<file path="src/rtl/alu_ctrl_pkg.sv">
// Shared definitions for the ALU control decoder and multiply/divide sequencer.
//   - R-type function codes
//   - alu_op_e: 4-bit ALU operation codes (zero-extended to ALU_OP_W at the top)
//   - WB_* : writeback source select values
//   - state_e : sequencer FSM states
package alu_ctrl_pkg;

  localparam logic [5:0] FUNC_ADD   = 6'b100000;
  localparam logic [5:0] FUNC_ADDU  = 6'b100001;
  localparam logic [5:0] FUNC_SUB   = 6'b100010;
  localparam logic [5:0] FUNC_SUBU  = 6'b100011;
  localparam logic [5:0] FUNC_AND   = 6'b100100;
  localparam logic [5:0] FUNC_OR    = 6'b100101;
  localparam logic [5:0] FUNC_XOR   = 6'b100110;
  localparam logic [5:0] FUNC_NOR   = 6'b100111;
  localparam logic [5:0] FUNC_SLT   = 6'b101010;
  localparam logic [5:0] FUNC_SLTU  = 6'b101011;
  localparam logic [5:0] FUNC_MFHI  = 6'b010000;
  localparam logic [5:0] FUNC_MFLO  = 6'b010010;
  localparam logic [5:0] FUNC_MULT  = 6'b011000;
  localparam logic [5:0] FUNC_MULTU = 6'b011001;
  localparam logic [5:0] FUNC_DIV   = 6'b011010;
  localparam logic [5:0] FUNC_DIVU  = 6'b011011;

  typedef enum logic [3:0] {
    ALU_AND  = 4'b0000,
    ALU_OR   = 4'b0001,
    ALU_ADD  = 4'b0010,
    ALU_XOR  = 4'b0011,
    ALU_NOR  = 4'b0100,
    ALU_SUB  = 4'b0110,
    ALU_SLT  = 4'b0111,
    ALU_SLTU = 4'b1000
  } alu_op_e;

  localparam logic [1:0] WB_ALU = 2'b00;
  localparam logic [1:0] WB_HI  = 2'b01;
  localparam logic [1:0] WB_LO  = 2'b10;

  typedef enum logic [1:0] {
    ST_IDLE = 2'd0,
    ST_RUN  = 2'd1,
    ST_DONE = 2'd2
  } state_e;

endpackage

</file>
<file path="src/rtl/muldiv_iter.sv">
// Iterative multiply/divide datapath: one shift-add (multiply) or restoring
// (divide) step per cycle for WIDTH cycles, on operand magnitudes, with the
// sign fix-up applied to the final step's result.
// Ports:
//   clk, rst          clock, async active-high reset
//   start             capture a/b and begin (one cycle)
//   is_div, is_signed operation select, sampled with start
//   a, b              dividend/multiplicand and divisor/multiplier
//   done              high during the last iteration; hi_res/lo_res valid then
//   hi_res, lo_res    signed-corrected result (HI=upper/remainder, LO=lower/quotient)
//   dz                captured divisor was zero (meaningful with done)
module muldiv_iter #(
  parameter int WIDTH = 32
) (
  input  logic             clk,
  input  logic             rst,
  input  logic             start,
  input  logic             is_div,
  input  logic             is_signed,
  input  logic [WIDTH-1:0] a,
  input  logic [WIDTH-1:0] b,
  output logic             done,
  output logic [WIDTH-1:0] hi_res,
  output logic [WIDTH-1:0] lo_res,
  output logic             dz
);

  localparam int CNT_W = $clog2(WIDTH);
  localparam logic [CNT_W-1:0] CNT_LAST = CNT_W'(WIDTH - 1);

  logic             busy_q;
  logic             div_q;
  logic             neg_q;      // product/quotient needs negating
  logic             rem_neg_q;  // dividend was negative
  logic [CNT_W-1:0] cnt_q;
  logic [WIDTH-1:0] mcand_q;    // multiplicand or divisor magnitude
  logic [WIDTH-1:0] upper_q;    // partial product high / partial remainder
  logic [WIDTH-1:0] lower_q;    // multiplier / quotient shift register

  logic             a_neg, b_neg;
  logic [WIDTH-1:0] a_mag, b_mag;
  logic [WIDTH:0]   mul_sum, div_shift;
  logic [WIDTH-1:0] div_diff, upper_d, lower_d;
  logic             div_ge;
  logic [2*WIDTH-1:0] prod, prod_fix;
  logic [WIDTH-1:0] quot_fix, rem_fix;

  assign a_neg = is_signed & a[WIDTH-1];
  assign b_neg = is_signed & b[WIDTH-1];
  assign a_mag = a_neg ? (~a + 1'b1) : a;
  assign b_mag = b_neg ? (~b + 1'b1) : b;

  always_comb begin
    mul_sum   = {1'b0, upper_q} + (lower_q[0] ? {1'b0, mcand_q} : '0);
    div_shift = {upper_q, lower_q[WIDTH-1]};
    div_ge    = div_shift >= {1'b0, mcand_q};
    // The remainder stays below the divisor, so the difference fits WIDTH bits.
    div_diff  = div_shift[WIDTH-1:0] - mcand_q;
    if (div_q) begin
      upper_d = div_ge ? div_diff : div_shift[WIDTH-1:0];
      lower_d = {lower_q[WIDTH-2:0], div_ge};
    end else begin
      upper_d = mul_sum[WIDTH:1];
      lower_d = {mul_sum[0], lower_q[WIDTH-1:1]};
    end
  end

  always_ff @(posedge clk or posedge rst) begin
    if (rst) begin
      busy_q    <= 1'b0;
      div_q     <= 1'b0;
      neg_q     <= 1'b0;
      rem_neg_q <= 1'b0;
      cnt_q     <= '0;
      mcand_q   <= '0;
      upper_q   <= '0;
      lower_q   <= '0;
    end else if (start) begin
      busy_q    <= 1'b1;
      div_q     <= is_div;
      neg_q     <= a_neg ^ b_neg;
      rem_neg_q <= a_neg;
      cnt_q     <= '0;
      mcand_q   <= b_mag;
      upper_q   <= '0;
      lower_q   <= a_mag;
    end else if (busy_q) begin
      upper_q <= upper_d;
      lower_q <= lower_d;
      if (done) begin
        busy_q <= 1'b0;
        cnt_q  <= '0;
      end else begin
        cnt_q <= cnt_q + 1'b1;
      end
    end
  end

  assign done = busy_q & (cnt_q == CNT_LAST);

  // Result is taken from the last step's next values so the top can load
  // HI/LO on the same edge that leaves RUN.
  always_comb begin
    prod     = {upper_d, lower_d};
    prod_fix = neg_q ? (~prod + 1'b1) : prod;
    quot_fix = neg_q ? (~lower_d + 1'b1) : lower_d;
    rem_fix  = rem_neg_q ? (~upper_d + 1'b1) : upper_d;
    dz       = div_q & (mcand_q == '0);
    if (div_q) begin
      // With a zero divisor the remainder path already reproduces the dividend.
      hi_res = rem_fix;
      lo_res = dz ? '1 : quot_fix;
    end else begin
      hi_res = prod_fix[2*WIDTH-1:WIDTH];
      lo_res = prod_fix[WIDTH-1:0];
    end
  end

endmodule

</file>
<file path="src/rtl/alu_muldiv_controller.sv">
// ALU control decoder with an iterative MULT/DIV sequencer and HI/LO registers.
// Ports:
//   clk, rst        clock, async active-high reset
//   alu_case, func  main-control class and R-type function field
//   op_valid        instruction in decode is valid
//   src_a, src_b    rs / rt operands
//   alu_op          ALU operation code
//   wb_sel          writeback select: 00 ALU, 01 HI, 10 LO
//   hilo_data       HI or LO per wb_sel, else 0
//   stall           hold PC/IR while a MULT/DIV runs
//   illegal_op      unrecognised R-type func with op_valid
//   div_by_zero     one-cycle pulse when a divide by zero retires
//   hi, lo          HI / LO registers
//
// state | meaning
// IDLE  | waiting; a valid MULT/DIV is captured and stalls this same cycle
// RUN   | one datapath step per cycle, WIDTH cycles, stall held
// DONE  | HI/LO hold the result, stall released so the instruction retires
module alu_muldiv_controller
  import alu_ctrl_pkg::*;
#(
  parameter int WIDTH     = 32,
  parameter int ALU_OP_W  = 4,
  parameter bit MULDIV_EN = 1'b1
) (
  input  logic                clk,
  input  logic                rst,
  input  logic [1:0]          alu_case,
  input  logic [5:0]          func,
  input  logic                op_valid,
  input  logic [WIDTH-1:0]    src_a,
  input  logic [WIDTH-1:0]    src_b,
  output logic [ALU_OP_W-1:0] alu_op,
  output logic [1:0]          wb_sel,
  output logic [WIDTH-1:0]    hilo_data,
  output logic                stall,
  output logic                illegal_op,
  output logic                div_by_zero,
  output logic [WIDTH-1:0]    hi,
  output logic [WIDTH-1:0]    lo
);

  alu_op_e    op_sel;
  logic [1:0] wb_sel_dec;
  logic       md_req, md_div, md_signed;

  always_comb begin
    op_sel     = ALU_ADD;
    wb_sel_dec = WB_ALU;
    illegal_op = 1'b0;
    md_req     = 1'b0;
    md_div     = 1'b0;
    md_signed  = 1'b0;
    case (alu_case)
      2'b00: op_sel = ALU_ADD;
      2'b01: op_sel = ALU_SUB;
      2'b11: op_sel = ALU_AND;
      default: begin
        case (func)
          FUNC_AND:             op_sel = ALU_AND;
          FUNC_OR:              op_sel = ALU_OR;
          FUNC_ADD, FUNC_ADDU:  op_sel = ALU_ADD;
          FUNC_SUB, FUNC_SUBU:  op_sel = ALU_SUB;
          FUNC_XOR:             op_sel = ALU_XOR;
          FUNC_NOR:             op_sel = ALU_NOR;
          FUNC_SLT:             op_sel = ALU_SLT;
          FUNC_SLTU:            op_sel = ALU_SLTU;
          FUNC_MFHI: begin
            if (MULDIV_EN) wb_sel_dec = WB_HI;
            else           illegal_op = op_valid;
          end
          FUNC_MFLO: begin
            if (MULDIV_EN) wb_sel_dec = WB_LO;
            else           illegal_op = op_valid;
          end
          FUNC_MULT, FUNC_MULTU, FUNC_DIV, FUNC_DIVU: begin
            if (MULDIV_EN) begin
              // func[1] separates DIV from MULT, func[0] marks the unsigned form.
              md_req    = 1'b1;
              md_div    = func[1];
              md_signed = ~func[0];
            end else begin
              illegal_op = op_valid;
            end
          end
          default: illegal_op = op_valid;
        endcase
      end
    endcase
  end

  assign alu_op = ALU_OP_W'(op_sel);
  assign wb_sel = wb_sel_dec;

  always_comb begin
    case (wb_sel)
      WB_HI:   hilo_data = hi;
      WB_LO:   hilo_data = lo;
      default: hilo_data = '0;
    endcase
  end

  generate
    if (MULDIV_EN) begin : g_muldiv
      state_e           state_q, state_d;
      logic             start, done, dz, dz_q;
      logic [WIDTH-1:0] hi_res, lo_res, hi_q, lo_q;

      // rst gates start so stall drops as soon as reset is asserted, even
      // though the held instruction still presents a MULT/DIV.
      assign start = op_valid & md_req & (state_q == ST_IDLE) & ~rst;

      muldiv_iter #(.WIDTH(WIDTH)) u_iter (
        .clk      (clk),
        .rst      (rst),
        .start    (start),
        .is_div   (md_div),
        .is_signed(md_signed),
        .a        (src_a),
        .b        (src_b),
        .done     (done),
        .hi_res   (hi_res),
        .lo_res   (lo_res),
        .dz       (dz)
      );

      always_ff @(posedge clk or posedge rst) begin
        if (rst) state_q <= ST_IDLE;
        else     state_q <= state_d;
      end

      always_comb begin
        state_d = state_q;
        case (state_q)
          ST_IDLE: if (start) state_d = ST_RUN;
          ST_RUN:  if (done)  state_d = ST_DONE;
          default: state_d = ST_IDLE;
        endcase
      end

      always_comb begin
        stall = ~rst & (start | (state_q == ST_RUN));
      end

      always_ff @(posedge clk or posedge rst) begin
        if (rst) begin
          hi_q <= '0;
          lo_q <= '0;
          dz_q <= 1'b0;
        end else begin
          dz_q <= done & dz;
          if (done) begin
            hi_q <= hi_res;
            lo_q <= lo_res;
          end
        end
      end

      assign hi          = hi_q;
      assign lo          = lo_q;
      assign div_by_zero = dz_q;
    end else begin : g_no_muldiv
      assign stall       = 1'b0;
      assign hi          = '0;
      assign lo          = '0;
      assign div_by_zero = 1'b0;
    end
  endgenerate

endmodule

</file>
<file path="config.mk">
export PLATFORM = asap7
export DESIGN_NAME = alu_muldiv_controller
export DESIGN_NICKNAME = d
export VERILOG_FILES = /design/src/rtl/alu_ctrl_pkg.sv /design/src/rtl/muldiv_iter.sv /design/src/rtl/alu_muldiv_controller.sv
export SDC_FILE = /design/constraint.sdc
export NUM_CORES = 1
export LEC_CHECK = 0
export BUFFER_PORTS_ARGS = -buffer_cell BUFx4_ASAP7_75t_R
export CORE_ASPECT_RATIO = 1.5
export CORE_MARGIN = 0.5
export CORE_UTILIZATION = 35
export CORNER = WC
export DETAILED_ROUTE_END_ITERATION = 6
export HOLD_SLACK_MARGIN = 5.0
export PLACE_DENSITY_LB_ADDON = 0.1
export RECOVER_POWER = 100
export SYNTH_ARGS = -nofsm -noshare
export SYNTH_HDL_FRONTEND = slang
export SYNTH_HIERARCHICAL = 1
export SYNTH_MINIMUM_KEEP_SIZE = 0
export SYNTH_SLANG_ARGS = --single-unit
</file>
<file path="constraint.sdc">
# times in ps, capacitances in fF
create_clock -name clk -period 1185 [get_ports clk]
set_input_delay 59.25 -clock clk [delete_from_list [all_inputs] [get_ports clk]]
set_output_delay 59.25 -clock clk [all_outputs]
set_load 5 [all_outputs]
</file>
==> results of run 1 <==
## worst min-delay path, delay by kind of cell
kind	cells	cell delay, ps
AO/OA/AOI/OAI	1	33
AND/OR/NAND/NOR	1	30
buffers and inverters	1	34
## synthesized netlist by cell type (all sizes together), types with 77 or more instances
master	instances
INV	178
AND2	181
XNOR2	175
OA21	181
OA211	137
AO21	158
NOR2	77
AND3	107
BUF	238
DFFASRHQN	172
NAND2	252
OR2	86
## logic make-up after synthesis
logic type,after synthesis
simple gates,885
compound gates,756
buf+inv,416
xor+xnor,227
flops,172
fa+ha+maj,28
other cells,2
## stage by stage
| stage | utilization | hold slack [ps] |
|---|---|---|
| after floorplan | - | 72.1 |
| after global placement | 0.376 | 101 |
| after detailed placement | 0.376 | 101 |
| after CTS | 0.390 | 5.30 |
| after global routing | 0.390 | 5.06 |
| final | 0.390 | 12.7 |
## cell type report
class | instances | area share
Clock inverter | 9 | 0.00530
Inverter | 178 | 0.0233
Sequential cell | 172 | 0.194
Timing Repair Buffer | 326 | 0.0869
Tie cell | 172 | 0.0224
Tap cell | 266 | 0.0231
Multi-Input combinational cell | 1896 | 0.627
Clock buffer | 21 | 0.0178
## routing by layer
layer | wire [µm] | vias up | GRT usage | share of wire
M1 | - | 9004 | - | -
M2 | 3230 | 13779 | 0.244 | 0.35
M3 | 5280 | 1241 | 0.280 | 0.57
M4 | 556 | 139 | 0.0179 | 0.060
M5 | 258 | 0 | 0.0265 | 0.028
M6 | 0 | 0 | 0 | 0
M7 | 0 | - | 0 | 0
## flip-flops by register name, summed over array words and instances, names as in the netlist
| signal | cells |
|---|---|
| g_muldiv.u_iter/upper_q | 32 |
| lo | 32 |
| g_muldiv.u_iter/cnt_q | 5 |
| g_muldiv.u_iter/rem_neg_q | 1 |
| div_by_zero | 1 |
| g_muldiv.u_iter/div_q | 1 |
| g_muldiv.state_q | 2 |
| g_muldiv.u_iter/mcand_q | 32 |
| g_muldiv.u_iter/lower_q | 32 |
| g_muldiv.u_iter/busy_q | 1 |
| hi | 32 |
| g_muldiv.u_iter/neg_q | 1 |
## power by group through the flow
stage	registers (mW)	logic, mW	clock network, mW
global placement	0.189	0.987	0
CTS	0.187	0.994	0.155
floorplan	0.167	0.852	0
detailed placement	0.189	0.989	0
finish	0.187	0.996	0.153
global route	0.190	1.03	0.160
## how the worst min path moves through the flow
| stage | start | endpoint | slack, ps |
|---|---|---|---|
| 2_1_floorplan | src_b[26] | g_muldiv.u_iter/mcand_q[26] | 72 |
| 3_3_place_gp | lo[10] | lo[10] | 101 |
| 3_5_place_dp | lo[10] | lo[10] | 101 |
| 4_1_cts | op_valid | g_muldiv.state_q[0] | 5 |
| 5_1_grt | src_b[16] | g_muldiv.u_iter/mcand_q[16] | 5 |
| 6_report | op_valid | g_muldiv.state_q[0] | 13 |
==> impl_metrics.json, run 1 <==
{
  "status": "complete, but fails checks",
  "violations": "capacitance limit, slew limit",
  "port-buffer-count": 179,
  "dpl.cell_count": 2946,
  "place_area_um2": 324,
  "clkPwrFrac": 0.115,
  "setup_violations": 0,
  "whs_path_depth": 3,
  "reg2reg_depth": 16,
  "layout_setup_ws_ps": 69.1,
  "combPwrFrac": 0.745,
  "h-tree-depth": 4,
  "synthCells": 2486,
  "antenna_cells": 0,
  "netlist.area_leader.share": 0.215,
  "fin_setup_tns_ps": 0,
  "finalPower_mw": 1.34,
  "num_vias": 24163,
  "fin_crit_ps": 1116,
  "cp-end-kind": "flop",
  "ys_seq_area_frac": 0.215,
  "grt_use_total": 0.119,
  "drtPass1Iterations": 4,
  "tightest_slew_ps": 905,
  "synth_comb_area_leader": "compound AO/OA/AOI/OAI gates",
  "max_freq_mhz": 896,
  "grt_pass1_vias": 21582,
  "fp.coreArea_um2": 861,
  "clk_path_buf_depth": 2,
  "design_area_um2": 336,
  "cts_setup_buffers": 0,
  "cts_tree": "done",
  "switching_share": 0.464,
  "cp_max_fo": 24,
  "drv_cap": 2,
  "drtIter0Drc": 594,
  "synth_area_leader_cell": "DFFASRHQNx1",
  "clock-root-buffer": "BUFx8",
  "boundaryPins": 180,
  "post_synth_num_cell_types": 47,
  "peakVddDrop_uv": 1250,
  "hold_viol": 0,
  "path_buf_inv": 2,
  "startpoint": "g_muldiv.u_iter/upper_q[17]",
  "hold_path_class": "in -> reg",
  "synthTopCellsByArea": "DFFASRHQNx1 21%, XNOR2x2 9.3%, NAND2x1 7.3%",
  "grt_setup_unrepaired": "false",
  "crit_path_end": "hi[24]",
  "final.fill_count": 4481,
  "drcViolationCount": 0,
  "slowest_stage": "DFFASRHQNx1",
  "cts_sinks": 172,
  "seq_area_um2": 65.2,
  "die_area_um2": 928,
  "hold_buffers": 61,
  "vias_per_cell": 7.95,
  "path_cells": "INVx1 > AO22x1 > AO32x1 > AO211x2 > AOI221x1 > OAI21x1 > BUFx2 > OA211x2 > OR5x1 > OA211x2 > AND3x1 > AND3x1 > OA21x2 > OR3x1 > XOR2x2 > OA21x2",
  "p_seq_frac": 0.140,
  "setup.worst_path.class": "reg -> reg",
  "p_per_area_nw_per_um2": 3980,
  "synth-compound-area-share": 0.293,
  "p_int_mw": 0.713,
  "grt_max_degree": 76,
  "synthSimpleGateAreaFrac": 0.268,
  "start_util": 0.352,
  "p_leak_nw": 3980,
  "wirelength_um": 9330,
  "grt_first_pass_wirelength_um": 13300,
  "start_kind": "flop",
  "synthFlopType": "DFFASRHQNx1",
  "slowest_delay_ps": 150,
  "postSynthAreaPerCell_um2": 0.122,
  "p_switching_mw": 0.620,
  "rrSetupSlack_ps": 69,
  "worstReg2RegStart": "g_muldiv.u_iter/upper_q[17]",
  "synthAdderAreaFrac": 0.0126,
  "layout_commonest_cell": "NAND2x1",
  "async_reset_ff_frac": 1.00,
  "areaGrowthSynthToFinish_pct": 10.7,
  "pre_cts_slack_ps": 119,
  "required_ps": 1265,
  "final.period_utilization": 0.942,
  "mostFrequentLayoutCells": "252 x NAND2x1, 181 x OA21x2, 181 x AND2x2, 178 x BUFx4, 176 x INVx1",
  "cts.reportedPaths.clkPinSlew_ps": 23,
  "grt_overflow": 0,
  "gp_congestion": 0.603,
  "die_w_um": 25.0,
  "multi_input_area_um2": 210,
  "stdcell_count": 3040,
  "crit_family": "compound AO/OA/AOI/OAI gates",
  "syn_area_um2": 303,
  "ys_warn_count": 33,
  "wl_per_cell_um": 3.07,
  "rows": 133,
  "hpwl_um": 7460,
  "fin_nets": 2840,
  "cts_resized": 0,
  "skew_ps": 11.6,
  "synth_xor_area_frac": 0.120,
  "clock_latency_ps": 123,
  "layout-drive-gt1-share": 0.452,
  "crit_arrival_ps": 1196,
  "die_h_um": 37.1,
  "drtAntennaViolNets": 0,
  "cts_buffers": 17,
  "worstSetupPathDepth": 16,
  "relSlewSlack": -1.83,
  "ys_seq_elements": 172,
  "r2r-end": "hi[24]",
  "slew_viol_final": 344
}
(Power assumes the default switching activity.)
==> run 2: changes to the inputs <==
- clock period: 1185 -> 1057 ps (I/O delays scaled with it)
==> run 2 against run 1 <==
Effect of this change:
- the run still ends with capacitance limit, slew limit unresolved
- combinational power is 16% higher
- via count is 1.5% higher
- sequential power is 9% higher
- global-route usage is 0.12 points higher
- largest cell class unchanged
- non-clock buffer count is 101 higher
- maximum frequency is 7.7% higher
- critical endpoint is now hi[30]
- critical path depth is 2 higher
==> impl_metrics.json, run 2 (synthesized netlist as in run 1, its figures left out) <==
{
  "status": "complete, but fails checks",
  "violations": "capacitance limit, slew limit",
  "tightest_slew_ps": 872,
  "h-tree-depth": 4,
  "holdWs_ps": 11.2,
  "num_vias": 24528,
  "start_kind": "flop",
  "relSlewSlack": -1.72,
  "port-buffer-count": 179,
  "hold_viol": 0,
  "areaGrowthSynthToFinish_pct": 13.3,
  "slew_viol_final": 222,
  "required_ps": 1145,
  "layout-drive-gt1-share": 0.473,
  "cts_tree": "done",
  "startpoint": "g_muldiv.u_iter/lower_q[0]",
  "place_area_um2": 329,
  "cts_resized": 0,
  "drcViolationCount": 0,
  "die_area_um2": 928,
  "cts_buffers": 17,
  "die_w_um": 25.0,
  "antenna_cells": 0,
  "cts_sinks": 172,
  "skew_ps": 17.8,
  "gp_congestion": 0.593,
  "worstReg2RegStart": "g_muldiv.u_iter/lower_q[0]",
  "die_h_um": 37.1,
  "mostFrequentLayoutCells": "252 x NAND2x1, 235 x BUFx2, 181 x OA21x2, 181 x AND2x2, 178 x BUFx4",
  "peakVddDrop_uv": 1440,
  "wl_per_cell_um": 2.99,
  "cts_setup_buffers": 0,
  "drtPass1Iterations": 4,
  "final.period_utilization": 0.980,
  "fp.coreArea_um2": 861,
  "layout_commonest_cell": "NAND2x1",
  "clock_latency_ps": 130,
  "clock-root-buffer": "BUFx8",
  "grt_setup_unrepaired": "false",
  "vias_per_cell": 7.80,
  "boundaryPins": 180,
  "crit_arrival_ps": 1123,
  "drv_cap": 1,
  "setup.worst_path.class": "reg -> reg",
  "hold_path_class": "in -> reg",
  "grt_use_total": 0.120,
  "grt_max_degree": 78,
  "fin_nets": 2941,
  "setup_violations": 0,
  "design_area_um2": 344,
  "drtIter0Drc": 560,
  "cts.reportedPaths.clkPinSlew_ps": 22,
  "grt_first_pass_wirelength_um": 13500,
  "cp-end-kind": "flop",
  "start_util": 0.352,
  "worstHoldStart": "op_valid",
  "p_per_area_nw_per_um2": 4470,
  "grt_pass1_vias": 22013,
  "clk_path_buf_depth": 2,
  "cp_max_fo": 28,
  "fin_crit_ps": 1036,
  "drtAntennaViolNets": 0,
  "rows": 133,
  "hpwl_um": 7650,
  "rrSetupSlack_ps": 21,
  "grt_overflow": 0,
  "fin_setup_tns_ps": 0,
  "max_freq_mhz": 965,
  "wirelength_um": 9390,
  "p_leak_nw": 4120
}
## run 2: worst max-delay path: stages, from the launching register on
cell	delay, ps
DFFASRHQNx1	111
BUFx6f	63
BUFx3	67
BUFx5	70
NOR2x1	44
NAND2x1	25
AO21x1	34
AO31x2	40
AO21x1	42
OA222x2	65
AO21x1	34
OA21x2	33
XNOR2x2	52
AO221x1	77
AND5x1	55
AO21x1	31
OA22x2	41
XNOR2x2	45
OA21x2	29
## run 2: what timing repair did
action | 4_1_cts | 5_1_grt
endpoints found under the setup margin | 0 | 0
hold buffers | 86 | 6
endpoints found under the hold margin | 98 | 6
## run 2: cell type report
type / instances / area [µm²]
tap: 266 / 7.76
sequential: 172 / 65.2
multi-input combinational: 1896 / 210
fill: 4431 / 517
tie: 172 / 7.52
clock buffer: 20 / 5.89
clock inverter: 12 / 2.06
inverter: 178 / 7.89
timing repair buffer: 427 / 36.9
## run 2: final timing paths
check	cells past startpoint	endpoint
max in group asynchronous	5	g_muldiv.u_iter/upper_q[24]
min in group asynchronous	4	hi[8]
setup / recovery	18	hi[30]
hold / removal	3	g_muldiv.state_q[0]
hold reg to reg	2	lo[8]
setup reg to reg	18	hi[30]
## run 2: per-layer routing
metal	up-vias	global-route usage	wire length (µm)
M3	1075	0.284	5340
M2	14107	0.243	3260
M7	-	0	0
M5	0	0.0288	271
M6	0	0	0
M4	138	0.0198	514
M1	9208	-	-
## run 2: power by group
group | switching [mW] | leakage (nW) | internal (mW)
combinational | 0.593 | 3590 | 0.562
clock | 0.0729 | 148 | 0.0996
sequential | 0.0390 | 379 | 0.165
total | 0.704 | 4120 | 0.827
## run 2: per-stage QoR
stage / cells / setup WS [ps] / utilization / total power [mW]
4_1_cts: 3137 / 36.8 / 0.399 / 1.53
6_report: 3143 / 21.2 / 0.399 / 1.54
2_1_floorplan: 2656 / 1.63 / - / 1.14
5_1_grt: 3143 / 3.09 / 0.399 / 1.59
3_5_place_dp: 3019 / 44.8 / 0.383 / 1.35
3_3_place_gp: 3019 / 46.6 / 0.383 / 1.35
